<file path="config.mk">
export PLATFORM = asap7
export DESIGN_NAME = mult_div_unit
export DESIGN_NICKNAME = d
export VERILOG_FILES = /design/src/rtl/mult_div_unit.sv
export SDC_FILE = /design/constraint.sdc
export NUM_CORES = 1
export LEC_CHECK = 0
export BUFFER_PORTS_ARGS = -buffer_cell BUFx4_ASAP7_75t_R
export CAP_MARGIN = 30
export CORE_ASPECT_RATIO = 1.25
export CORE_MARGIN = 0.75
export CORE_UTILIZATION = 44
export CORNER = WC
export CTS_CLUSTER_SIZE = 12
export DETAILED_ROUTE_END_ITERATION = 8
export MAX_ROUTING_LAYER = M5
export PLACE_DENSITY = 0.63
export SLEW_MARGIN = 20
export SYNTH_ARGS = -nofsm -noshare
export SYNTH_HDL_FRONTEND = slang
export SYNTH_SLANG_ARGS = --single-unit
</file>
<file path="constraint.sdc">
# times in ps, capacitances in fF
create_clock -name clk -period 1226 [get_ports clk]
set_input_delay 245.2 -clock clk [delete_from_list [all_inputs] [get_ports clk]]
set_output_delay 245.2 -clock clk [all_outputs]
set_load 1 [all_outputs]
</file>
<file path="src/rtl/mult_div_unit.sv">
// mult_div_unit: iterative MULT/MULTU/DIV/DIVU with HI/LO registers
module mult_div_unit #(
  parameter int WIDTH = 32
) (
  input  logic             clk,
  input  logic             rst_n,
  input  logic             start,
  input  logic [1:0]       op,
  input  logic [WIDTH-1:0] rs_data,
  input  logic [WIDTH-1:0] rt_data,
  input  logic             hi_we,
  input  logic             lo_we,
  input  logic [WIDTH-1:0] wdata,
  output logic             busy,
  output logic             done,
  output logic [WIDTH-1:0] hi,
  output logic [WIDTH-1:0] lo
);
  localparam int CW = $clog2(WIDTH);
  typedef enum logic [1:0] {IDLE, PREP, CALC, FIX} state_t;
  state_t state, state_d;
  logic [1:0] op_r;
  logic [WIDTH-1:0] a, b, ma, mb, q_fix, r_fix;
  logic [2*WIDTH-1:0] acc, prod;
  logic [WIDTH:0] sum, trial, diff;
  logic [CW-1:0] cnt;
  logic neg_q, neg_r, sa, sb;
  always_comb begin
    state_d = (state == IDLE && start) ? PREP :
              (state == PREP) ? CALC :
              (state == CALC && cnt == CW'(WIDTH-1)) ? FIX :
              (state == FIX) ? IDLE : state;
    sa    = !op_r[0] && a[WIDTH-1];
    sb    = !op_r[0] && b[WIDTH-1];
    sum   = {1'b0, acc[2*WIDTH-1:WIDTH]} + (mb[0] ? {1'b0, ma} : '0);
    trial = {acc[2*WIDTH-1:WIDTH], ma[WIDTH-1]};
    diff  = trial - {1'b0, mb};
    prod  = neg_q ? -acc : acc;
    q_fix = neg_q ? -acc[WIDTH-1:0] : acc[WIDTH-1:0];
    r_fix = neg_r ? -acc[2*WIDTH-1:WIDTH] : acc[2*WIDTH-1:WIDTH];
  end
  assign busy = state != IDLE;
  always_ff @(posedge clk or negedge rst_n) begin
    if (!rst_n) begin
      state <= IDLE;
      done  <= 1'b0;
      hi    <= '0;
      lo    <= '0;
      op_r  <= '0;
      a     <= '0;
      b     <= '0;
      ma    <= '0;
      mb    <= '0;
      acc   <= '0;
      cnt   <= '0;
      neg_q <= 1'b0;
      neg_r <= 1'b0;
    end else begin
      state <= state_d;
      done  <= state == FIX;
      case (state)
        IDLE: begin
          if (start) begin
            op_r <= op;
            a    <= rs_data;
            b    <= rt_data;
          end else begin
            if (hi_we) hi <= wdata;
            if (lo_we) lo <= wdata;
          end
        end
        PREP: begin
          ma    <= sa ? -a : a;
          mb    <= sb ? -b : b;
          neg_q <= sa ^ sb;
          neg_r <= sa;
          acc   <= '0;
          cnt   <= '0;
        end
        CALC: begin
          cnt <= cnt + 1'b1;
          if (op_r[1]) begin
            // restoring step: the dividend's MSB is shifted into the partial remainder
            acc <= diff[WIDTH] ? {trial[WIDTH-1:0], acc[WIDTH-2:0], 1'b0}
                               : {diff[WIDTH-1:0], acc[WIDTH-2:0], 1'b1};
            ma  <= ma << 1;
          end else begin
            acc <= {sum, acc[WIDTH-1:1]};
            mb  <= mb >> 1;
          end
        end
        FIX: begin
          if (!op_r[1]) {hi, lo} <= prod;
          else if (b == '0) begin
            lo <= '1;
            hi <= a;
          end else begin
            lo <= q_fix;
            hi <= r_fix;
          end
        end
        default: ;
      endcase
    end
  end
endmodule

</file>
==> results of run 1 <==
[state kept, by name, indices dropped and copies added, names as in the netlist]
signal / cells
a: 32
acc: 64
b: 32
cnt: 5
done: 1
hi: 32
lo: 32
ma: 32
mb: 32
neg_q: 1
neg_r: 1
op_r: 2
state: 2
[synth_stat cells, types with 63 or more instances]
library cell  count  share of area [%]
AO21x1          392                9.6
DFFASRHQNx1     268                 28
XNOR2x2         244                 11
BUFx2           228                4.6
INVx1           199                2.4
NOR2x1          148                3.6
AND2x2          143                3.5
NAND2x1         120                2.9
OA21x2          114                3.2
AND3x1          100                2.4
OR2x2            82                2.0
OA211x2          81                2.6
OAI21x1          63                2.0
[per-stage QoR]
stage / utilization, % / total power, uW / area (um2) / hold WS, ps
2_1_floorplan: - / 1770 / 370 / 79.0
3_3_place_gp: 46.9 / 1930 / 378 / 82.8
3_5_place_dp: 46.9 / 1940 / 378 / 84.1
4_1_cts: 48.0 / 2130 / 387 / 84.0
5_1_grt: 48.1 / 2220 / 387 / 86.0
6_report: 48.1 / 2150 / 387 / 83.7
[logic make-up (layout without fill, tap and decap cells)]
group                      Yosys count  in the layout  synth area share (%)
AOI/OAI and AO/OA                  891            891                  27.5
xor gates and xnor gates           289            289                  13.0
adders and majority gates           43             43                  1.61
buffers and inverters              482            453                  8.70
DFF                                268            268                  28.3
other                                1            268                0.0122
and+or+nand+nor                    796            796                  20.9
[final timing paths]
| check | startpoint | end | cells past startpoint |
|---|---|---|---|
| setup / recovery | mb[0] | acc[51] | 12 |
| hold / removal | lo[26] | lo[26] | 1 |
| setup reg to reg | mb[0] | acc[51] | 12 |
| hold reg to reg | lo[26] | lo[26] | 1 |
| max in group asynchronous | rst_n | b[29] | 2 |
| min in group asynchronous | rst_n | lo[7] | 1 |
[cell type report]
class | count | area (um2) | share of cell area (%)
clock buffer | 27 | 8.22 | 2.12
clock inverter | 1 | 0.321 | 0.0828
inverter | 209 | 9.45 | 2.44
multi-input combinational | 2019 | 226 | 58.3
sequential | 268 | 102 | 26.2
tap | 293 | 8.54 | 2.20
tie | 268 | 11.7 | 3.03
timing repair buffer | 216 | 21.8 | 5.64
[routing by layer]
layer / vias up / global-route usage [%] / share of wire, %
M1: 9828 / - / -
M2: 16000 / 28.4 / 35
M3: 1875 / 29.3 / 53
M4: 165 / 2.36 / 9.3
M5: 0 / 2.33 / 2.7
M6: 0 / - / 0
M7: - / - / 0
[power by group]
group / total (uW) / internal (uW) / switching, uW
registers: 517 / 336 / 181
clock network: 193 / 112 / 80.9
logic: 1440 / 789 / 650
total: 2150 / 1240 / 911
[worst max-delay path, stage by stage (launching register included)]
cell and delay (ps):
DFFASRHQNx1 93, INVx1 95, AND2x2 64, FAx1 37
MAJx2 63, MAJx2 47, AO21x1 46, AO211x2 52
AOI211x1 70, OR2x2 152, OA21x2 70, XNOR2x1 33
AO222x2 47
==> results.sh, run 1 <==
export IMPL_status="complete, no violations"
export IMPL_cts_resized=0
export IMPL_worst_path_max_fanout=34
export IMPL_htreeDepth=1
export IMPL_yosysSeqAreaShare_pct=28.3
export IMPL_die_area_um2=903
export IMPL_die_y_um=33.4
export IMPL_track_usage_pct=16.9
export IMPL_grt_pass1_vias=24200
export IMPL_hpwl_um=7580
export IMPL_start_util_pct=44.5
export IMPL_grt_first_pass_wirelength_um=14700
export IMPL_clockRootBuffer="BUFx8"
export IMPL_routed_wl_um=10100
export IMPL_path_class="reg2reg"
export IMPL_grt_start_max_net_pins=90
export IMPL_start_kind="flop"
export IMPL_portBuffers=168
export IMPL_routedWlPerCell_um=3.05
export IMPL_post_route_period_util_pct=74.8
export IMPL_ys_seq_elements=268
export IMPL_r2r_slack_ps=309
export IMPL_critPathCaptureType="flop"
export IMPL_setup_tns_ps=0
export IMPL_p_leak_uw=3.96
export IMPL_drv_slew=0
export IMPL_area_delta_synth_final_pct=8.05
export IMPL_ys_types=55
export IMPL_cts_setup_buffers=0
export IMPL_nets=3113
export IMPL_timing_final_ws_setup_ps=309
export IMPL_drtAntennaViolNets=0
export IMPL_syn_area_per_cell_um2=0.129
export IMPL_ys_warn_count=1
export IMPL_fmax_mhz=1090
export IMPL_hp_class="reg2reg"
export IMPL_cts_tree="built"
export IMPL_powerDensity_mw_per_mm2=5550
export IMPL_critPathRequiredTime_ps=1325
export IMPL_cts_inserted_buffers=26
export IMPL_clk_latency_ps=144
export IMPL_hold_viol=0
export IMPL_drt_initial_drc_count=627
export IMPL_num_fill_cells=4154
export IMPL_finalNonFillerCells=3301
export IMPL_timing_max_cap_violations=0
export IMPL_dp_slack_ps=326
export IMPL_m2_length_um=3500
export IMPL_mostFrequentLayoutCell="AO21x1"
export IMPL_drive_above_1_share_pct=35.9
export IMPL_syn_cell_area_um2=359
export IMPL_async_flop_share_pct=100
export IMPL_core_area_um2=805
export IMPL_m4_length_um=934
export IMPL_synthCells=2770
export IMPL_hold_buffers=0
export IMPL_cts_buffer_depth=3
export IMPL_viasPerCell=8.43
export IMPL_skew_ps=18.2
export IMPL_firstDrtPassIters=4
export IMPL_design_portCount=169
export IMPL_setup_viol=0
export IMPL_wl_m3_um=5360
export IMPL_die_x_um=27.0
export IMPL_arrival_ps=1015
export IMPL_diodes=0
export IMPL_max_slew_margin_pct=18.0
export IMPL_ys_flop_type="DFFASRHQNx1"
export IMPL_cts_clk_slew_worst_paths_ps=20
export IMPL_gp_congestion=0.698
export IMPL_rsz0062_at_grt="false"
export IMPL_rows=117
export IMPL_drcViolationCount=0
export IMPL_layout_min_cycle_time_ps=917
export IMPL_globalRoute_totalOverflow=0
export IMPL_worst_pin_slew_ps=262
export IMPL_final_cell_mix="392 x AO21x1, 268 x DFFASRHQNx1, 268 x TIEHIx1, 244 x XNOR2x2, 195 x INVx1"
export IMPL_peakVddDrop_v=0.00182
export IMPL_vias=27800
export IMPL_dp_cells=3267
export IMPL_clkSinkCount=268
(Power assumes the default switching activity.)
==> inputs of run 2 (changes only) <==
- ABC_AREA: unset -> 1
- clock period: 1226 -> 875 ps (I/O delays scaled with it)
==> run 2 against run 1 <==
  * Maximum frequency rose by 27%
  * Setup slack got worse by 160 ps
  * Critical endpoint is now hi[13]
  * Wire length rose by 12%
  * Clock skew fell by 3.3 ps
  * Clock power rose by 39%
  * Sequential power rose by 19%
  * Register-to-register slack got worse by 160 ps
  * Combinational power rose by 59%
  * Critical path type unchanged
  * Synthesized area rose by 7.6%
  * Non-clock buffer count rose by 22
  * Largest cell class unchanged
==> results.sh, run 2 <==
export IMPL_rows=122
export IMPL_critical_path_cell_chain="NAND2x1 > NOR2x1 > NAND2x1 > NOR2x1 > NAND3x1 > NOR2x1 > NAND2x1 > AND2x2 > OAI21x1 > AOI21x1 > OAI21x1 > AOI21x1"
export IMPL_worst_pin_slew_ps=253
export IMPL_clk_latency_ps=144
export IMPL_mostFrequentLayoutCell="INVx1"
export IMPL_timing_final_ws_setup_ps=151
export IMPL_timing_max_cap_violations=0
export IMPL_area_delta_synth_final_pct=10.1
export IMPL_hold_viol=0
export IMPL_status="complete, no violations"
export IMPL_ys_seq_elements=268
export IMPL_die_x_um=28.0
export IMPL_yosysSeqAreaShare_pct=26.3
export IMPL_die_area_um2=969
export IMPL_ys_flop_type="DFFASRHQNx1"
export IMPL_r2r_slack_ps=151
export IMPL_cts_setup_buffers=0
export IMPL_ff_latch_area_um2=102
export IMPL_m2_length_um=3770
export IMPL_hp_class="in2async"
export IMPL_powerDensity_mw_per_mm2=7470
export IMPL_critPathCaptureType="flop"
export IMPL_drt_initial_drc_count=577
export IMPL_syn_cell_area_um2=386
export IMPL_max_slew_margin_pct=20.9
export IMPL_ys_warn_count=1
export IMPL_clockRootBuffer="BUFx8"
export IMPL_post_dp_cell_area_um2=415
export IMPL_globalRoute_totalOverflow=0
export IMPL_cts_clk_slew_worst_paths_ps=19
export IMPL_post_route_period_util_pct=82.8
export IMPL_crit_path_top_delay_cell="DFFASRHQNx1"
export IMPL_num_fill_cells=4926
export IMPL_pwr_share_comb_pct=72.2
export IMPL_arrival_ps=831
export IMPL_rr_worst_depth=12
export IMPL_cts_buffer_depth=3
export IMPL_synth_top_area_cell="DFFASRHQNx1"
export IMPL_ys_types=49
export IMPL_final_cell_area_um2=425
export IMPL_start_util_pct=44.3
export IMPL_synthCells=3276
export IMPL_multi_input_area_um2=248
export IMPL_grt_first_pass_wirelength_um=16200
export IMPL_yosysTopAreaCellShare_pct=26.3
export IMPL_cp_top_family="simple AND/OR/NAND/NOR gates"
export IMPL_diodes=0
export IMPL_vias=29500
export IMPL_firstDrtPassIters=4
export IMPL_cts_tree="built"
export IMPL_start_kind="flop"
export IMPL_p_sw_uw=1620
export IMPL_die_y_um=34.6
export IMPL_syn_area_per_cell_um2=0.118
export IMPL_synthTopCellsByCount="475 x INVx1, 371 x NOR2x1, 339 x AO21x1"
export IMPL_grt_start_max_net_pins=73
export IMPL_drive_above_1_share_pct=20.4
export IMPL_p_int_uw=1550
export IMPL_regMostFlops="acc"
export IMPL_track_usage_pct=17.8
export IMPL_async_flop_share_pct=100
export IMPL_nets=3735
export IMPL_drcViolationCount=0
export IMPL_drtAntennaViolNets=0
export IMPL_viasPerCell=7.50
export IMPL_ys_top_cells_by_area="DFFASRHQNx1 26%, AOI21x1 8.7%, NOR2x1 8.4%, OAI21x1 8.4%, AO21x1 7.7%"
export IMPL_wl_m3_um=6150
export IMPL_routedWlPerCell_um=2.86
export IMPL_largest_reg_flops=64
export IMPL_holdWs_ps=39.5
export IMPL_rsz0062_at_grt="false"
export IMPL_htreeDepth=1
export IMPL_peakVddDrop_v=0.00312
export IMPL_critPathRequiredTime_ps=982
export IMPL_core_area_um2=872
export IMPL_setup_tns_ps=0
export IMPL_fmax_mhz=1380
export IMPL_synth_most_common_cell="INVx1"
export IMPL_cts_inserted_buffers=26
export IMPL_gp_congestion=0.718
export IMPL_clkSinkCount=268
export IMPL_worst_path_max_fanout=6
export IMPL_critPathMaxStageDelay_ps=133
export IMPL_crit_buf_inv=0
export IMPL_cts_resized=0
export IMPL_grt_pass1_vias=26200
export IMPL_layout_min_cycle_time_ps=724
export IMPL_m4_length_um=898
export IMPL_worstReg2RegStart="acc[0]"
export IMPL_p_leak_uw=4.24
export IMPL_path_class="reg2reg"
export IMPL_switching_share_pct=51.1
export IMPL_seqPwrFrac_pct=19.3
export IMPL_design_portCount=169
export IMPL_routed_wl_um=11300
export IMPL_hpwl_um=9110
export IMPL_hold_buffers=0
export IMPL_drv_slew=0
export IMPL_r2r_end="hi[13]"
export IMPL_clkPwrFrac_pct=8.5
export IMPL_setup_viol=0
export IMPL_dp_slack_ps=165
export IMPL_skew_ps=15.0
export IMPL_portBuffers=168
export IMPL_final_cell_mix="466 x INVx1, 371 x NOR2x1, 339 x AO21x1, 293 x NAND2x1, 289 x AOI21x1"
-- run 2: cell types whose count changed after synthesis, sizes merged, moves of 183 or more --
cell / previous run / this run
AOI21: 35 / 289
INV: 209 / 487
NOR2: 149 / 375
OAI21: 63 / 278
XNOR2: 261 / 42
NAND2: 120 / 303
-- run 2: power groups by stage --
stage / clock [uW] / sequential, uW / combinational (uW)
3_5_place_dp: 0 / 617 / 2270
2_1_floorplan: 0 / 551 / 1970
3_3_place_gp: 0 / 616 / 2260
4_1_cts: 272 / 613 / 2270
5_1_grt: 282 / 622 / 2380
6_report: 268 / 614 / 2290
-- run 2: cell families (layout without fill, tap and decap cells) --
group	after synthesis	after routing	synth area share [%]
buffers and inverters	666	753	9.38
AOI/OAI and AO/OA	1116	1116	31.0
xor gates and xnor gates	165	165	6.89
DFF	268	268	26.3
other	1	268	0.0113
and+or+nand+nor	1050	1050	26.0
adders and majority gates	10	10	0.378
-- run 2: how the worst max path moves through the flow --
stage          cells past startpoint  endpoint    start  slack, ps
5_1_grt                           13   acc[63]  acc[39]        129
4_1_cts                           13    hi[29]   acc[0]        161
6_report                          12    hi[13]   acc[0]        151
2_1_floorplan                     14   acc[51]  acc[32]        260
3_3_place_gp                      12    hi[13]   acc[0]        169
3_5_place_dp                      12   acc[63]  acc[34]        165
-- run 2: area by class of cell --
cell class / instances / share of cell area (%)
timing repair buffer: 238 / 5.70
sequential: 268 / 23.9
clock buffer: 26 / 1.86
tap: 306 / 2.10
inverter: 487 / 5.11
tie: 268 / 2.76
multi-input combinational: 2341 / 58.4
clock inverter: 2 / 0.165
-- run 2: metrics by stage --
stage	total power, uW	util (%)	cells
after floorplan	2520	-	3543
after detailed placement	2880	47.6	3904
after global routing	3280	48.7	3936
final	3170	48.7	3936
after CTS	3160	48.6	3932
after global placement	2880	47.6	3904
-- run 2: layer usage --
layer	vias to the layer above	share of wire, %	GRT usage [%]
M1	11100	-	-
M2	16700	33	28.5
M3	1544	55	31.9
M4	179	8.0	1.84
M5	0	4.0	3.37
M6	0	0	-
M7	-	0	-
==> inputs of run 3 (changes only) <==
- clock period: 875 -> 714 ps (I/O delays scaled with it)
==> run 3 against run 2 <==
  * Cell area grew 1.3%
  * Clock power rose by 22%
  * Die area unchanged
  * Global-route usage rose by 0.28 points
  * Power is 24% higher
  * Non-clock buffer count grew 74
  * Via count up 1.0%
  * Core utilization grew 0.65 points
  * Critical path type unchanged
  * Critical endpoint is now acc[62]
==> results.sh, run 3 (synthesis results as in run 2) <==
export IMPL_drv_slew=0
export IMPL_crit_path_start="mb[0]"
export IMPL_rsz0062_at_grt="false"
export IMPL_worst_pin_slew_ps=256
export IMPL_drt_initial_drc_count=492
export IMPL_final_cell_mix="466 x INVx1, 371 x NOR2x1, 339 x AO21x1, 293 x NAND2x1, 289 x AOI21x1"
export IMPL_start_kind="flop"
export IMPL_critPathRequiredTime_ps=818
export IMPL_clockRootBuffer="BUFx8"
export IMPL_drcViolationCount=0
export IMPL_endpoint="acc[62]"
export IMPL_final_cell_area_um2=430
export IMPL_drive_above_1_share_pct=22.0
export IMPL_r2r_slack_ps=24
export IMPL_regMostFlops="acc"
export IMPL_status="complete, no violations"
export IMPL_firstDrtPassIters=4
export IMPL_cts_buffer_depth=3
export IMPL_hp_class="in2async"
export IMPL_grt_first_pass_wirelength_um=16500
export IMPL_largest_reg_flops=64
export IMPL_cts_inserted_buffers=26
export IMPL_viasPerCell=7.43
export IMPL_area_delta_synth_final_pct=11.5
export IMPL_rows=122
export IMPL_vias=29800
export IMPL_gp_congestion=0.730
export IMPL_p_leak_uw=4.33
export IMPL_post_dp_cell_area_um2=422
export IMPL_diodes=0
export IMPL_max_slew_margin_pct=20.0
export IMPL_cts_tree="built"
export IMPL_hpwl_um=9300
export IMPL_start_util_pct=44.3
export IMPL_fmax_mhz=1450
export IMPL_totalPowerFinal_uw=3930
export IMPL_nets=3809
export IMPL_die_area_um2=969
export IMPL_arrival_ps=793
export IMPL_design_portCount=169
export IMPL_cts_clk_slew_worst_paths_ps=19
export IMPL_worstReg2RegStart="mb[0]"
export IMPL_holdWs_ps=27.9
export IMPL_core_area_um2=872
export IMPL_routed_wl_um=11400
export IMPL_timing_max_cap_violations=0
export IMPL_powerDensity_mw_per_mm2=9120
export IMPL_die_y_um=34.6
export IMPL_worst_path_max_fanout=39
export IMPL_drtAntennaViolNets=0
export IMPL_routedWlPerCell_um=2.83
export IMPL_clk_latency_ps=145
export IMPL_clkSinkCount=268
export IMPL_layout_min_cycle_time_ps=690
export IMPL_hold_viol=0
export IMPL_track_usage_pct=18.1
export IMPL_grt_pass1_vias=26800
export IMPL_htreeDepth=1
export IMPL_r2r_end="acc[62]"
export IMPL_globalRoute_totalOverflow=0
export IMPL_skew_ps=17.3
export IMPL_path_class="reg2reg"
export IMPL_post_route_period_util_pct=96.6
export IMPL_die_x_um=28.0
export IMPL_grt_start_max_net_pins=76
export IMPL_portBuffers=168
export IMPL_rr_worst_depth=15
export IMPL_setup_tns_ps=0
export IMPL_critPathCaptureType="flop"
export IMPL_mostFrequentLayoutCell="INVx1"
export IMPL_peakVddDrop_v=0.00384
export IMPL_setup_viol=0
## run 3: cell types whose count changed in the layout (fill, tap and decap cells not counted), sizes merged
cell	previous run	this run
BUF	264	338
## run 3: what timing repair did
action / in CTS / in global routing
hold buffers: 0 / 1
setup buffers: 0 / 0
gates resized for setup: 0 / 0
endpoints found under the hold margin: 0 / 1
## run 3: final cells by class
cell class / instances / area, um2
tie cells: 268 / 11.7
repair buffers: 312 / 29.8
clock inverters: 2 / 0.700
inverters: 487 / 21.7
flip-flops and latches: 268 / 102
fillers: 4938 / 441
multi-input cells: 2341 / 248
clock buffers: 26 / 7.90
well taps: 306 / 8.92
## run 3: power breakdown
group          leakage (uW)  total, uW  switching [uW]  internal (uW)
logic                  3.54       2870            1670           1190
clock network         0.178        328             140            188
registers             0.610        728             176            551
## run 3: worst min path at each step
stage | startpoint | end | slack (ps) | depth (start not counted)
4_1_cts | rst_n | lo[28] | 2 | 1
3_5_place_dp | mb[1] | mb[1] | 94 | 1
5_1_grt | rst_n | lo[24] | 26 | 2
3_3_place_gp | mb[1] | mb[1] | 92 | 1
6_report | rst_n | lo[28] | 28 | 2
2_1_floorplan | ma[27] | ma[27] | 83 | 1
## run 3: critical path, stage by stage, from the launching register on
cell,delay (ps)
DFFASRHQNx1,96
BUFx6f,60
INVx2,31
BUFx6f,42
AO21x1,48
NAND2x1,45
NOR2x1,46
NAND2x1,28
NOR2x1,25
OAI21x1,43
AOI21x1,37
AOI21x1,30
OAI21x1,20
NOR2x1,30
OAI21x1,19
NAND2x1,23
## run 3: per-stage QoR
| stage | util, % | setup slack, ps | instances |
|---|---|---|---|
| floorplan | - | 98.7 | 3543 |
| global placement | 48.3 | 49.5 | 3977 |
| detailed placement | 48.4 | 49.1 | 3979 |
| CTS | 49.4 | 36.4 | 4007 |
| global route | 49.4 | 8.62 | 4010 |
| finish | 49.4 | 24.3 | 4010 |
## run 3: layer usage
layer / up-vias / track usage [%] / routed length [um]
M7: - / - / 0
M6: 0 / - / 0
M5: 0 / 4.77 / 611
M4: 211 / 1.81 / 954
M3: 1684 / 31.3 / 6030
M2: 16700 / 29.2 / 3770
M1: 11200 / - / -
